`src/rtl/display_sequencer_pkg.sv`:
```
// Shared types and defaults for the decimal display sequencer.
// Holds the FSM state encoding, width constants and the saturation helper.
package display_pkg;

  typedef enum logic [1:0] {
    ST_IDLE   = 2'd0,
    ST_SHIFT  = 2'd1,
    ST_FINISH = 2'd2
  } state_e;

  localparam int unsigned MAX_VAL_DEF   = 9999;
  localparam int unsigned CONV_BITS_DEF = 14;
  localparam int unsigned BCD_W         = 16;
  localparam int unsigned DIGIT_W       = 4;

  // Unsigned 32-bit clamp of a requested value to the display ceiling.
  function automatic logic [31:0] saturate(input logic [31:0] v, input logic [31:0] ceil_v);
    return (v > ceil_v) ? ceil_v : v;
  endfunction

endpackage

```
`src/rtl/display_sequencer_if.sv`:
```
// Requester/display bundle of the display sequencer.
// Handshake: a requester raises reqN with a stable valN and holds both until
// gntN pulses for one cycle; that pulse means valN has been captured.
interface display_sequencer_if;
  import display_pkg::*;

  logic               req0;
  logic [31:0]        val0;
  logic               req1;
  logic [31:0]        val1;
  logic               clr;
  logic               gnt0;
  logic               gnt1;
  logic               busy;
  logic               done;
  logic               ovf;
  logic [DIGIT_W-1:0] milhares;
  logic [DIGIT_W-1:0] centenas;
  logic [DIGIT_W-1:0] dezenas;
  logic [DIGIT_W-1:0] unidades;

  modport master (
    output req0, val0, req1, val1, clr,
    input  gnt0, gnt1, busy, done, ovf, milhares, centenas, dezenas, unidades
  );

  modport slave (
    input  req0, val0, req1, val1, clr,
    output gnt0, gnt1, busy, done, ovf, milhares, centenas, dezenas, unidades
  );

endinterface

```
`src/rtl/display_sequencer_bcd_dabble_step.sv`:
```
// One double-dabble iteration: add 3 to every BCD nibble >= 5, then shift
// {bcd, bin} left by one bit.
module bcd_dabble_step
  import display_pkg::*;
#(
  parameter int unsigned BIN_W = CONV_BITS_DEF
) (
  input  logic [BCD_W-1:0] bcd_i,
  input  logic [BIN_W-1:0] bin_i,
  output logic [BCD_W-1:0] bcd_o,
  output logic [BIN_W-1:0] bin_o
);

  logic [BCD_W-1:0] adj;

  always_comb begin
    adj = bcd_i;
    for (int i = 0; i < int'(BCD_W / DIGIT_W); i++) begin
      if (bcd_i[i*DIGIT_W +: DIGIT_W] >= 4'd5) begin
        adj[i*DIGIT_W +: DIGIT_W] = bcd_i[i*DIGIT_W +: DIGIT_W] + 4'd3;
      end
    end
  end

  // The MSB of the adjusted accumulator falls off; it is always 0 for <= 14 input bits.
  assign {bcd_o, bin_o} = {adj, bin_i} << 1;

endmodule

```
`src/rtl/display_sequencer.sv`:
```
// Round-robin arbiter plus sequential binary-to-BCD converter driving the
// four registered display digits; one conversion every 16 cycles at most.
module display_sequencer
  import display_pkg::*;
#(
  parameter int unsigned MAX_VAL   = MAX_VAL_DEF,
  parameter int unsigned CONV_BITS = CONV_BITS_DEF
) (
  input  logic                clock,
  input  logic                reset,
  display_sequencer_if.slave  bus,
  output state_e              state_dbg_o
);

  localparam int unsigned CNT_W = $clog2(CONV_BITS + 1);

  state_e               state_q, state_d;
  logic [CONV_BITS-1:0] bin_q, bin_d;
  logic [BCD_W-1:0]     bcd_q, bcd_d;
  logic [CNT_W-1:0]     cnt_q, cnt_d;
  logic                 ovf_p_q, ovf_p_d;
  logic                 last_q, last_d;   // 1: port 1 was granted last
  logic                 gnt0_q, gnt0_d;
  logic                 gnt1_q, gnt1_d;
  logic                 done_q, done_d;
  logic                 ovf_q, ovf_d;
  logic [BCD_W-1:0]     dig_q, dig_d;

  logic [BCD_W-1:0]     step_bcd;
  logic [CONV_BITS-1:0] step_bin;
  logic                 pick1;
  logic [31:0]          sel_val;

  bcd_dabble_step #(
    .BIN_W (CONV_BITS)
  ) u_step (
    .bcd_i (bcd_q),
    .bin_i (bin_q),
    .bcd_o (step_bcd),
    .bin_o (step_bin)
  );

  assign pick1   = bus.req1 & (~bus.req0 | ~last_q);
  assign sel_val = pick1 ? bus.val1 : bus.val0;

  always_comb begin
    state_d = state_q;
    bin_d   = bin_q;
    bcd_d   = bcd_q;
    cnt_d   = cnt_q;
    ovf_p_d = ovf_p_q;
    last_d  = last_q;
    gnt0_d  = 1'b0;
    gnt1_d  = 1'b0;
    done_d  = 1'b0;
    ovf_d   = ovf_q;
    dig_d   = dig_q;
    case (state_q)
      ST_IDLE: begin
        if (bus.clr) begin
          dig_d = '0;
          ovf_d = 1'b0;
        end else if (bus.req0 || bus.req1) begin
          bin_d   = CONV_BITS'(saturate(sel_val, MAX_VAL));
          ovf_p_d = (sel_val > MAX_VAL);
          bcd_d   = '0;
          cnt_d   = '0;
          gnt0_d  = ~pick1;
          gnt1_d  = pick1;
          last_d  = pick1;
          state_d = ST_SHIFT;
        end
      end
      ST_SHIFT: begin
        bcd_d = step_bcd;
        bin_d = step_bin;
        cnt_d = cnt_q + CNT_W'(1);
        if (cnt_q == CNT_W'(CONV_BITS - 1)) begin
          state_d = ST_FINISH;
        end
      end
      ST_FINISH: begin
        dig_d   = bcd_q;
        ovf_d   = ovf_p_q;
        done_d  = 1'b1;
        state_d = ST_IDLE;
      end
      default: state_d = ST_IDLE;
    endcase
  end

  always_ff @(posedge clock) begin
    if (reset) begin
      state_q <= ST_IDLE;
      bin_q   <= '0;
      bcd_q   <= '0;
      cnt_q   <= '0;
      ovf_p_q <= 1'b0;
      last_q  <= 1'b1;
      gnt0_q  <= 1'b0;
      gnt1_q  <= 1'b0;
      done_q  <= 1'b0;
      ovf_q   <= 1'b0;
      dig_q   <= '0;
    end else begin
      state_q <= state_d;
      bin_q   <= bin_d;
      bcd_q   <= bcd_d;
      cnt_q   <= cnt_d;
      ovf_p_q <= ovf_p_d;
      last_q  <= last_d;
      gnt0_q  <= gnt0_d;
      gnt1_q  <= gnt1_d;
      done_q  <= done_d;
      ovf_q   <= ovf_d;
      dig_q   <= dig_d;
    end
  end

  assign bus.gnt0     = gnt0_q;
  assign bus.gnt1     = gnt1_q;
  assign bus.done     = done_q;
  assign bus.busy     = (state_q != ST_IDLE);
  assign bus.ovf      = ovf_q;
  assign bus.milhares = dig_q[15:12];
  assign bus.centenas = dig_q[11:8];
  assign bus.dezenas  = dig_q[7:4];
  assign bus.unidades = dig_q[3:0];
  assign state_dbg_o  = state_q;

endmodule
```
`src/flat_wrapper.sv`:
```
// flat-port wrapper written by rule: the top's interface ports become plain ports
module display_sequencer_flat import display_pkg::*;
#(
  parameter int unsigned MAX_VAL   = MAX_VAL_DEF,
  parameter int unsigned CONV_BITS = CONV_BITS_DEF
)
  (clock, reset, state_dbg_o, bus_req0, bus_val0, bus_req1, bus_val1, bus_clr, bus_gnt0, bus_gnt1, bus_busy, bus_done, bus_ovf, bus_milhares, bus_centenas, bus_dezenas, bus_unidades);
  display_sequencer_if bus_i ();
  input  logic clock;
  input  logic reset;
  output state_e state_dbg_o;
  input wire logic [$bits(bus_i.req0)-1:0] bus_req0;
  input wire logic [$bits(bus_i.val0)-1:0] bus_val0;
  input wire logic [$bits(bus_i.req1)-1:0] bus_req1;
  input wire logic [$bits(bus_i.val1)-1:0] bus_val1;
  input wire logic [$bits(bus_i.clr)-1:0] bus_clr;
  output wire logic [$bits(bus_i.gnt0)-1:0] bus_gnt0;
  output wire logic [$bits(bus_i.gnt1)-1:0] bus_gnt1;
  output wire logic [$bits(bus_i.busy)-1:0] bus_busy;
  output wire logic [$bits(bus_i.done)-1:0] bus_done;
  output wire logic [$bits(bus_i.ovf)-1:0] bus_ovf;
  output wire logic [$bits(bus_i.milhares)-1:0] bus_milhares;
  output wire logic [$bits(bus_i.centenas)-1:0] bus_centenas;
  output wire logic [$bits(bus_i.dezenas)-1:0] bus_dezenas;
  output wire logic [$bits(bus_i.unidades)-1:0] bus_unidades;
  assign bus_i.req0 = bus_req0;
  assign bus_i.val0 = bus_val0;
  assign bus_i.req1 = bus_req1;
  assign bus_i.val1 = bus_val1;
  assign bus_i.clr = bus_clr;
  assign bus_gnt0 = bus_i.gnt0;
  assign bus_gnt1 = bus_i.gnt1;
  assign bus_busy = bus_i.busy;
  assign bus_done = bus_i.done;
  assign bus_ovf = bus_i.ovf;
  assign bus_milhares = bus_i.milhares;
  assign bus_centenas = bus_i.centenas;
  assign bus_dezenas = bus_i.dezenas;
  assign bus_unidades = bus_i.unidades;
  display_sequencer #(.MAX_VAL(MAX_VAL), .CONV_BITS(CONV_BITS)) u_core (.clock(clock), .reset(reset), .bus(bus_i), .state_dbg_o(state_dbg_o));
endmodule
```
`config.mk`:
```
export PLATFORM = ihp-sg13g2
export DESIGN_NAME = display_sequencer_flat
export DESIGN_NICKNAME = d
export VERILOG_FILES = /design/src/rtl/display_sequencer_pkg.sv /design/src/rtl/display_sequencer_if.sv /design/src/rtl/display_sequencer_bcd_dabble_step.sv /design/src/rtl/display_sequencer.sv /design/src/flat_wrapper.sv
export SDC_FILE = /design/constraint.sdc
export NUM_CORES = 1
export LEC_CHECK = 0
export CORE_MARGIN = 24
export CORE_UTILIZATION = 46
export CTS_CLUSTER_SIZE = 5
export DETAILED_ROUTE_END_ITERATION = 7
export DONT_BUFFER_PORTS = 1
export PLACE_DENSITY = 0.65
export REMOVE_ABC_BUFFERS = 1
export SETUP_SLACK_MARGIN = 0.2
export SLEW_MARGIN = 0
export SYNTH_ARGS = -nofsm -noshare
export SYNTH_HDL_FRONTEND = slang
export SYNTH_SLANG_ARGS = --single-unit
```
`constraint.sdc`:
```
create_clock -name clock -period 1.1 [get_ports clock]
set_input_delay 0.055 -clock clock [delete_from_list [all_inputs] [get_ports clock]]
set_output_delay 0.055 -clock clock [all_outputs]
set_load 0.02 [all_outputs]
```
==> impl_metrics.env, run 1 <==
export IMPL_dieHeight_um=159
export IMPL_hold_buffers=13
export IMPL_crit_type="reg2reg"
export IMPL_worstHoldStart="reset"
export IMPL_remaining_drc_errors=0
export IMPL_die_width_um=159
export IMPL_global_route_total_overflow=0
export IMPL_critical_path_max_fanout=8
export IMPL_most_frequently_used_flop_master_after_synthesis="dfrbpq_1"
export IMPL_placement_rows=28
export IMPL_crit_arrival_ps=1260
export IMPL_syn_inst=354
export IMPL_diodes=0
export IMPL_vias_in_the_first_global_route=3001
export IMPL_synthXorXnorAreaFrac_pct=0.768
export IMPL_synth_comb_area_leader="compound AO/OA/AOI/OAI gates"
export IMPL_max_cap_violations=0
export IMPL_worst_slew_pin_slew_ps=191
export IMPL_run_status="finished with violations"
export IMPL_post_synth_cell_area_avg_sq_um=16.0
export IMPL_post_synth_and_or_nand_nor_area_fraction_pct=19.7
export IMPL_relSlewSlack_pct=92.4
export IMPL_hold_violations=36
export IMPL_netlist_area_sq_um=5670
export IMPL_min_period_ps=1060
export IMPL_syn_to_final_growth_pct=34.9
export IMPL_insertion_delay_ps=330
export IMPL_clock_tree_buffer_depth=2
export IMPL_setup_viol=0
export IMPL_routed_wirelength_um=13400
export IMPL_power_density_nw_per_um2=681
export IMPL_top_layer="Metal5"
export IMPL_htree_levels=4
export IMPL_critPathLaunchType="flop"
export IMPL_clock_sinks=58
export IMPL_cts_made_buffers=17
export IMPL_coreArea_sq_um=11700
export IMPL_drive_gt1_share_pct=18.6
export IMPL_tritoncts_clock_tree="built"
export IMPL_wire_per_inst_um=27.0
export IMPL_gpl_final_weighted_congestion=0.588
export IMPL_ys_seq_area_share_pct=50.1
export IMPL_route_metal4_wl_um=383
export IMPL_route_metal3_wl_um=5780
export IMPL_p_leak_nw=308
export IMPL_r2r_start="u_core.last_q"
export IMPL_fp_dieArea_sq_um=25300
export IMPL_number_of_max_fanout_violations_in_the_final_report=1
export IMPL_post_place_setup_slack_ps=-11.1
export IMPL_design_area_sq_um=7650
export IMPL_setup_repair_after_global_routing_missed_its_margin="true"
export IMPL_clock_fmax_ghz=0.944
export IMPL_worstSetupEndpointType="flop"
export IMPL_synthMuxAreaShare_pct=4.16
export IMPL_numPortBuffers=0
export IMPL_grt_max_degree=25
export IMPL_total_routing_usage_gr_pct=6.92
export IMPL_yosys_register_bits=58
export IMPL_worstHoldPathType="in2reg"
export IMPL_drv_slew=0
export IMPL_min_period_over_period_pct=96.3
export IMPL_crit_start="u_core.last_q"
export IMPL_synth_lib_cells_used_distinct=32
export IMPL_clk_root_buffer_cell="buf_4"
export IMPL_max_vdd_ir_drop_mv=7.29
export IMPL_final_setup_skew_ps=2.72
export IMPL_drt_pass1_iterations=4
export IMPL_synth_yosys_warnings=1
export IMPL_detail_route_wirelength_metal2_um=7200
export IMPL_violations="hold timing, fanout limit"
export IMPL_power_total_mw=5.20
export IMPL_start_util_pct=48.3
export IMPL_dp_hpwl_um=9830
export IMPL_finish_net_count=560
export IMPL_synth_compound_gate_area_share_pct=20.2
export IMPL_timing_final_ws_setup_ps=40.9
export IMPL_route_antenna_remaining_nets=0
export IMPL_clkTransAtPathRegs_ps=30
export IMPL_worst_hold_slack_ps=-224
export IMPL_cp_data_required_time_ps=1300
export IMPL_vias_per_cell=6.13
export IMPL_num_io_pins=92
export IMPL_cell_area_after_placement_sq_um=6280
export IMPL_grt_antenna_before_repair=0
export IMPL_well_tap_count=0
export IMPL_grt_pass1_wl_um=20100
export IMPL_routed_via_count=3036
export IMPL_drt_initial_drc_count=227
## repair_timing
item                                   in CTS  in global routing
setup buffers                              15                 13
endpoints found under the hold margin      31                 26
gates resized for setup                    30                 60
setup endpoints to repair                  54                 51
pin swaps                                  20                 36
## layout make-up
class	count	area, sq um
clock buffer	17	392
clock inverter	6	32.7
fill	580	4090
inverter	23	136
multi-input combinational	254	2690
sequential	58	2850
tie	58	421
timing repair buffer	79	1120
## report_power, final
part,internal (mW),switching [mW]
Combinational,0.255,0.242
Sequential,2.93,0.0343
Clock,1.11,0.636
## synthesized netlist by cell type, types with 7 or more instances
cell type  count  area (sq um)
a21oi_1       35           318
a221oi_1      16           232
a22oi_1       26           282
buf_1         11          79.8
dfrbpq_1      58          2840
inv_1         22           120
mux2_1        13           236
nand2_1       30           218
nand3_1       21           191
nor2_1        31           225
nor4_1         9          98.0
o21ai_1       32           290
or2_1          7          63.5
## logic make-up after synthesis
| group | Yosys count |
|---|---|
| muxes | 13 |
| buffers and inverters | 41 |
| xor gates and xnor gates | 3 |
| other | 1 |
| AOI/OAI and AO/OA | 111 |
| and+or+nand+nor | 127 |
| DFF | 58 |
## state kept, by name (all words and copies together) (netlist names)
signal              count
u_core.last_q           1
u_core.bus.ovf          1
u_core.ovf_p_q          1
u_core.bus.gnt0         1
u_core.bus.done         1
u_core.bin_q           14
u_core.cnt_q            4
u_core.bus.gnt1         1
u_core.dig_q           16
u_core.state_dbg_o      2
u_core.bcd_q           16
## cell usage in the layout, fill, tap and decap left out, types with 4 or more instances in the layout
cell            n
nor2_1         29
dlygate4sd3_1  13
o21ai_1        32
dfrbpq_1       55
a22oi_1        26
buf_1          30
or2_1           7
nand2_1        18
a21oi_2         6
nor3_2          7
nand3_1        21
inv_1          27
a221oi_1       16
tiehi          58
or4_1           4
nand2b_1        6
buf_8          36
a21oi_1        29
nand2_2        13
buf_2          13
nor4_1          7
mux2_1         13
## worst paths after layout
kind                endpoint  slack [ps]  depth (start not counted)
min          u_core.bus.gnt1        -220                          1
max reg2reg  u_core.bin_q[0]          40                          6
min reg2reg  u_core.bin_q[3]         320                          2
max          u_core.bin_q[0]          40                          6
## routing by layer
layer / vias to the layer above / GRT usage [%]
Metal3: 80 / 10.9
Metal5: - / 0
Metal1: 1556 / -
Metal4: 2 / 0.0351
Metal2: 1398 / 17.5
## stage by stage
stage	instances	utilization, %	hold slack (ps)	TNS [ps]
2_1_floorplan	393	-	108	-5780
3_3_place_gp	431	53.5	133	0
3_5_place_dp	431	53.5	130	-18.7
4_1_cts	482	61.2	-212	0
5_1_grt	495	65.2	-236	-170
6_report	495	65.2	-224	0
## worst max-delay path, stage by stage, from the launching register on
cell,delay [ps]
dfrbpq_2,190
nand2_2,60
and2_2,100
or4_1,180
a221oi_1,160
buf_2,160
a221oi_1,90
Power figures use the tool's default switching activity.
==> run 2, diff against run 1 <==
--- a/constraint.sdc
+++ b/constraint.sdc
@@ -3,2 +3,2 @@
 set_output_delay 0.055 -clock clock [all_outputs]
-set_load 0.02 [all_outputs]
+set_load 0.05 [all_outputs]
==> run 2 against run 1 <==
Compared with the run above:
- the run still ends with hold timing, fanout limit unresolved
- critical path depth did not move
- count of clock-buffer cells in the layout did not move
- core utilization rose by 1.2 points
- global-route usage rose by 0.15 points
- critical path type unchanged
- final cell count rose by 1.6%
- highest routed layer unchanged
- largest cell class unchanged
- combinational power rose by 10%
- die area did not move
- design area rose by 1.8%
- via count fell by 0.53%
- sequential power barely moved
- clock skew rose by 3.9 ps
- clock power barely moved
==> impl_metrics.env, run 2 (same netlist as run 1, synthesis figures left out) <==
export IMPL_worst_path_most_repeated_cell="a221oi_1"
export IMPL_p_sw_share_pct=17.5
export IMPL_worstHoldPathType="in2reg"
export IMPL_clock_tree_buffer_depth=2
export IMPL_power_density_nw_per_um2=674
export IMPL_worstSetupEndpointType="flop"
export IMPL_max_cap_violations=0
export IMPL_worst_path_dominant_cell_family="simple AND/OR/NAND/NOR gates"
export IMPL_min_period_ps=1070
export IMPL_crit_arrival_ps=1260
export IMPL_path_cells="nand2_2 > and2_2 > or4_1 > a221oi_1 > buf_4 > a221oi_1"
export IMPL_setup_repair_after_global_routing_missed_its_margin="true"
export IMPL_dieHeight_um=159
export IMPL_wire_per_inst_um=27.1
export IMPL_clk_root_buffer_cell="buf_4"
export IMPL_cts_made_buffers=17
export IMPL_die_width_um=159
export IMPL_critPathLaunchType="flop"
export IMPL_grt_antenna_before_repair=0
export IMPL_insertion_delay_ps=330
export IMPL_number_of_max_fanout_violations_in_the_final_report=1
export IMPL_p_leak_nw=305
export IMPL_worst_hold_slack_ps=-216
export IMPL_violations="hold timing, fanout limit"
export IMPL_start_util_pct=48.3
export IMPL_gpl_final_weighted_congestion=0.591
export IMPL_fp_dieArea_sq_um=25300
export IMPL_min_period_over_period_pct=97.2
export IMPL_clock_sinks=58
export IMPL_rrSetupSlack_ps=30
export IMPL_internal_power_mw=4.33
export IMPL_drt_pass1_iterations=4
export IMPL_drive_gt1_share_pct=19.1
export IMPL_global_route_total_overflow=0
export IMPL_timing_critical_path_slowest_cell_delay_ps=190
export IMPL_critical_path_buf_inv_count=1
export IMPL_p_seq_share_pct=56.5
export IMPL_placement_rows=28
export IMPL_cp_data_required_time_ps=1300
export IMPL_clkPwrFrac_pct=33.0
export IMPL_timing_setup_tns_ps=0
export IMPL_well_tap_count=0
export IMPL_highest_count_cells_in_the_layout_ignoring_fill_and_taps="58 x tiehi, 55 x dfrbpq_1, 36 x buf_8, 32 x o21ai_1, 31 x buf_1"
export IMPL_syn_to_final_growth_pct=37.4
export IMPL_cell_area_after_placement_sq_um=6320
export IMPL_gr_usage_metal2_pct=17.7
export IMPL_final_common_cell="tiehi"
export IMPL_clkTransAtPathRegs_ps=30
export IMPL_crit_slowest_cell="dfrbpq_2"
export IMPL_drv_slew=0
export IMPL_final_setup_skew_ps=6.59
export IMPL_power_combinational_fraction_pct=10.4
export IMPL_routed_via_count=3020
export IMPL_grt_pass1_wl_um=20400
export IMPL_reg_top3="u_core.bcd_q x16, u_core.dig_q x16, u_core.bin_q x14"
export IMPL_route_antenna_remaining_nets=0
export IMPL_drt_initial_drc_count=294
export IMPL_grt_most_used_layer="Metal2"
export IMPL_critical_path_max_fanout=8
export IMPL_run_status="finished with violations"
export IMPL_total_routing_usage_gr_pct=7.07
export IMPL_max_vdd_ir_drop_mv=10.8
export IMPL_metal3_usage_pct=11.3
export IMPL_dp_hpwl_um=9740
export IMPL_routed_wirelength_um=13600
export IMPL_worst_slew_pin_slew_ps=254
export IMPL_design_area_sq_um=7790
export IMPL_diodes=0
export IMPL_num_io_pins=92
export IMPL_relSlewSlack_pct=89.9
export IMPL_htree_levels=4
export IMPL_setup_viol=0
export IMPL_crit_type="reg2reg"
export IMPL_hold_violations=31
export IMPL_vias_per_cell=6.00
export IMPL_finish_net_count=568
export IMPL_remaining_drc_errors=0
export IMPL_clock_fmax_ghz=0.935
export IMPL_globalRoutemetal4Util_pct=0
export IMPL_tritoncts_clock_tree="built"
export IMPL_hold_buffers=13
export IMPL_grt_max_degree=25
export IMPL_vias_in_the_first_global_route=3039
export IMPL_numPortBuffers=0
export IMPL_coreArea_sq_um=11700
export IMPL_switching_power_mw=0.917
[run 2: path summary, 6_finish.rpt]
path                   start               to  cells after the start
max            u_core.last_q  u_core.bin_q[9]                      6
min                    reset  u_core.cnt_q[3]                      1
max reg2reg    u_core.last_q  u_core.bin_q[9]                      6
min reg2reg  u_core.dig_q[5]  u_core.dig_q[5]                      2
[run 2: timing repair]
action,in CTS,in global routing
setup buffers,12,17
pin swaps,20,33
resized for setup,37,62
endpoints found under the hold margin,36,28
endpoints found under the setup margin,58,54
[run 2: power by group through the flow]
stage                     clock [mW]  combinational, mW  sequential [mW]
after CTS                       1.78              0.414             2.96
final                           1.73              0.547             2.97
after detailed placement           0              0.342             2.99
after global placement             0              0.337             2.99
after global routing            1.88              0.589             2.97
after floorplan                    0              0.220             2.99
[run 2: metal layers]
metal | routed length [um] | vias up
Metal2 | 7460 | 1360
Metal4 | 434 | 2
Metal5 | 20 | -
Metal3 | 5730 | 89
Metal1 | - | 1569
[run 2: cell type report]
| type | count | area [sq um] |
|---|---|---|
| tie | 58 | 421 |
| clock inverter | 6 | 32.7 |
| inverter | 23 | 127 |
| timing repair buffer | 87 | 1280 |
| fill | 566 | 3950 |
| multi-input combinational | 254 | 2680 |
| sequential | 58 | 2850 |
| clock buffer | 17 | 392 |
[run 2: metrics by stage]
stage | setup slack, ps | power, mW | hold slack, ps | util [%] | std cells
after floorplan | -347 | 3.21 | 108 | - | 393
after global placement | 20.5 | 3.33 | 133 | 53.8 | 438
after detailed placement | -19.4 | 3.33 | 133 | 53.8 | 438
after CTS | 64.9 | 5.15 | -223 | 61.4 | 486
after global routing | -50.9 | 5.44 | -220 | 66.4 | 503
final | 30.7 | 5.25 | -216 | 66.4 | 503
[run 2: worst register-to-register path, stage by stage, from the launching register on]
cell and delay [ps]:
dfrbpq_2 190, nand2_2 60, and2_2 90, or4_1 180
a221oi_1 180, buf_4 170, a221oi_1 80
==> run 3, diff against run 2 <==
Settings changed: CELL_PAD_IN_SITES_DETAIL_PLACEMENT from default to 0, CELL_PAD_IN_SITES_GLOBAL_PLACEMENT from default to 2, CORE_UTILIZATION 46 to 36, PLACE_DENSITY 0.65 to default, PLACE_DENSITY_LB_ADDON from default to 0.1, RECOVER_POWER from default to 100.
==> run 3 against run 2 <==
Compared with the run above:
- the run still ends with hold timing, fanout limit unresolved
- first-iteration DRC count decreased by 45%
- critical path depth increased by 2
- clock skew decreased by 3.4 ps
- clock power about the same
- routed wire length increased by 4.9%
- global-route usage decreased by 0.65 points
- register-to-register slack about the same
- design area decreased by 3.9%
- sequential power about the same
- largest power group unchanged
==> impl_metrics.env, run 3 (same netlist as run 1, synthesis figures left out) <==
export IMPL_rrSetupSlack_ps=20
export IMPL_finish_net_count=568
export IMPL_worstHoldStart="reset"
export IMPL_violations="hold timing, fanout limit"
export IMPL_cell_area_after_placement_sq_um=6360
export IMPL_grt_antenna_before_repair=0
export IMPL_design_area_sq_um=7490
export IMPL_syn_to_final_growth_pct=32.1
export IMPL_timing_final_ws_setup_ps=24.7
export IMPL_setup_viol=0
export IMPL_numPortBuffers=0
export IMPL_reg_top3="u_core.bcd_q x16, u_core.dig_q x16, u_core.bin_q x14"
export IMPL_highest_count_cells_in_the_layout_ignoring_fill_and_taps="58 x tiehi, 56 x dfrbpq_1, 41 x buf_1, 32 x o21ai_1, 31 x a21oi_1"
export IMPL_setup_repair_after_global_routing_missed_its_margin="true"
export IMPL_relSlewSlack_pct=88.3
export IMPL_route_antenna_remaining_nets=0
export IMPL_hold_violations=35
export IMPL_worst_slew_pin_slew_ps=294
export IMPL_timing_hold_worst_path_depth=1
export IMPL_gpl_final_weighted_congestion=0.590
export IMPL_min_period_over_period_pct=97.8
export IMPL_start_util_pct=37.4
export IMPL_critical_path_max_fanout=8
export IMPL_clock_tree_buffer_depth=2
export IMPL_dieHeight_um=173
export IMPL_worstHoldPathType="in2reg"
export IMPL_drt_pass1_iterations=4
export IMPL_wire_per_inst_um=28.5
export IMPL_num_io_pins=92
export IMPL_grt_pass1_wl_um=21500
export IMPL_cts_made_buffers=17
export IMPL_power_density_nw_per_um2=695
export IMPL_routed_wirelength_um=14300
export IMPL_final_setup_skew_ps=3.23
export IMPL_run_status="finished with violations"
export IMPL_max_vdd_ir_drop_mv=8.20
export IMPL_worstRegToRegCells=8
export IMPL_timing_critical_path_slowest_cell_delay_ps=190
export IMPL_rr_endpoint="u_core.bin_q[5]"
export IMPL_global_route_total_overflow=0
export IMPL_coreArea_sq_um=15200
export IMPL_r2r_start="u_core.last_q"
export IMPL_grt_max_degree=25
export IMPL_filler_cell_count_in_the_final_layout=909
export IMPL_dp_hpwl_um=10400
export IMPL_cp_data_required_time_ps=1300
export IMPL_postLayoutCoreUtil_pct=49.4
export IMPL_diodes=0
export IMPL_clock_sinks=58
export IMPL_total_routing_usage_gr_pct=6.42
export IMPL_die_width_um=173
export IMPL_multi_input_comb_area_sq_um=2640
export IMPL_crit_slowest_cell="dfrbpq_1"
export IMPL_worst_path_dominant_cell_family="buffers and inverters"
export IMPL_max_cap_violations=0
export IMPL_hold_buffers=13
export IMPL_well_tap_count=0
export IMPL_path_cells="nand2_2 > and2_1 > buf_2 > buf_8 > buf_8 > mux2_1 > nand3_1 > o21ai_1"
export IMPL_power_total_mw=5.20
export IMPL_min_delay_worst_endpoint="u_core.state_dbg_o[0]"
export IMPL_p_leak_nw=517
export IMPL_vias_per_cell=5.87
export IMPL_min_period_ps=1080
export IMPL_post_place_setup_slack_ps=-24.1
export IMPL_layoutNonFillerInstCount=503
export IMPL_fp_dieArea_sq_um=30100
export IMPL_worstSetupEndpointType="flop"
export IMPL_remaining_drc_errors=0
export IMPL_place_inst=440
export IMPL_critical_path_buf_inv_count=3
export IMPL_final_common_cell="tiehi"
export IMPL_drv_slew=0
export IMPL_clock_fmax_ghz=0.930
export IMPL_crit_type="reg2reg"
export IMPL_vias_in_the_first_global_route=3005
export IMPL_worst_path_most_repeated_cell="buf_8"
export IMPL_number_of_max_fanout_violations_in_the_final_report=1
export IMPL_drt_initial_drc_count=162
export IMPL_routed_via_count=2955
export IMPL_crit_arrival_ps=1280
export IMPL_insertion_delay_ps=330
export IMPL_critPathLaunchType="flop"
export IMPL_seqCellArea_sq_um=2840
export IMPL_drive_gt1_share_pct=15.3
export IMPL_placement_rows=32
export IMPL_tritoncts_clock_tree="built"
export IMPL_clk_root_buffer_cell="buf_4"
export IMPL_htree_levels=4
export IMPL_timing_setup_tns_ps=0
export IMPL_worst_hold_slack_ps=-225
export IMPL_clkTransAtPathRegs_ps=30
[run 3: final cells by class]
type	count	share of cell area (%)
multi-input cells	254	35.3
clock buffers	17	5.24
repair buffers	87	13.6
flip-flops and latches	58	38.0
clock inverters	6	0.436
tie cells	58	5.62
inverters	23	1.82
[run 3: power by group]
group | switching [mW] | internal [mW] | total, mW
clock network | 0.646 | 1.11 | 1.76
registers | 0.0349 | 2.93 | 2.96
logic | 0.248 | 0.236 | 0.483
total | 0.928 | 4.27 | 5.20
[run 3: how the worst max path moves through the flow]
stage          slack (ps)                  start               to  cells after the start
3_5_place_dp          -20          u_core.last_q  u_core.bin_q[1]                      7
2_1_floorplan        -350  u_core.state_dbg_o[0]  u_core.bcd_q[2]                      4
6_report               20          u_core.last_q  u_core.bin_q[5]                      8
4_1_cts                50          u_core.last_q  u_core.bin_q[1]                      6
5_1_grt               -30          u_core.last_q  u_core.bin_q[5]                      8
3_3_place_gp           20  u_core.state_dbg_o[0]  u_core.bin_q[8]                      4
[run 3: repair_timing]
item                       4_1_cts  5_1_grt
setup endpoints to repair       55       56
hold endpoints to repair        33       29
setup buffers                   16       11
resized for setup               33       33
pin swaps                       29       13
[run 3: routing by layer]
layer | track usage, % | share of wire [%] | routed length, um
Metal5 | 0 | 0.021 | 3
Metal3 | 11.0 | 46 | 6550
Metal4 | 0 | 1.6 | 232
Metal2 | 15.1 | 53 | 7520
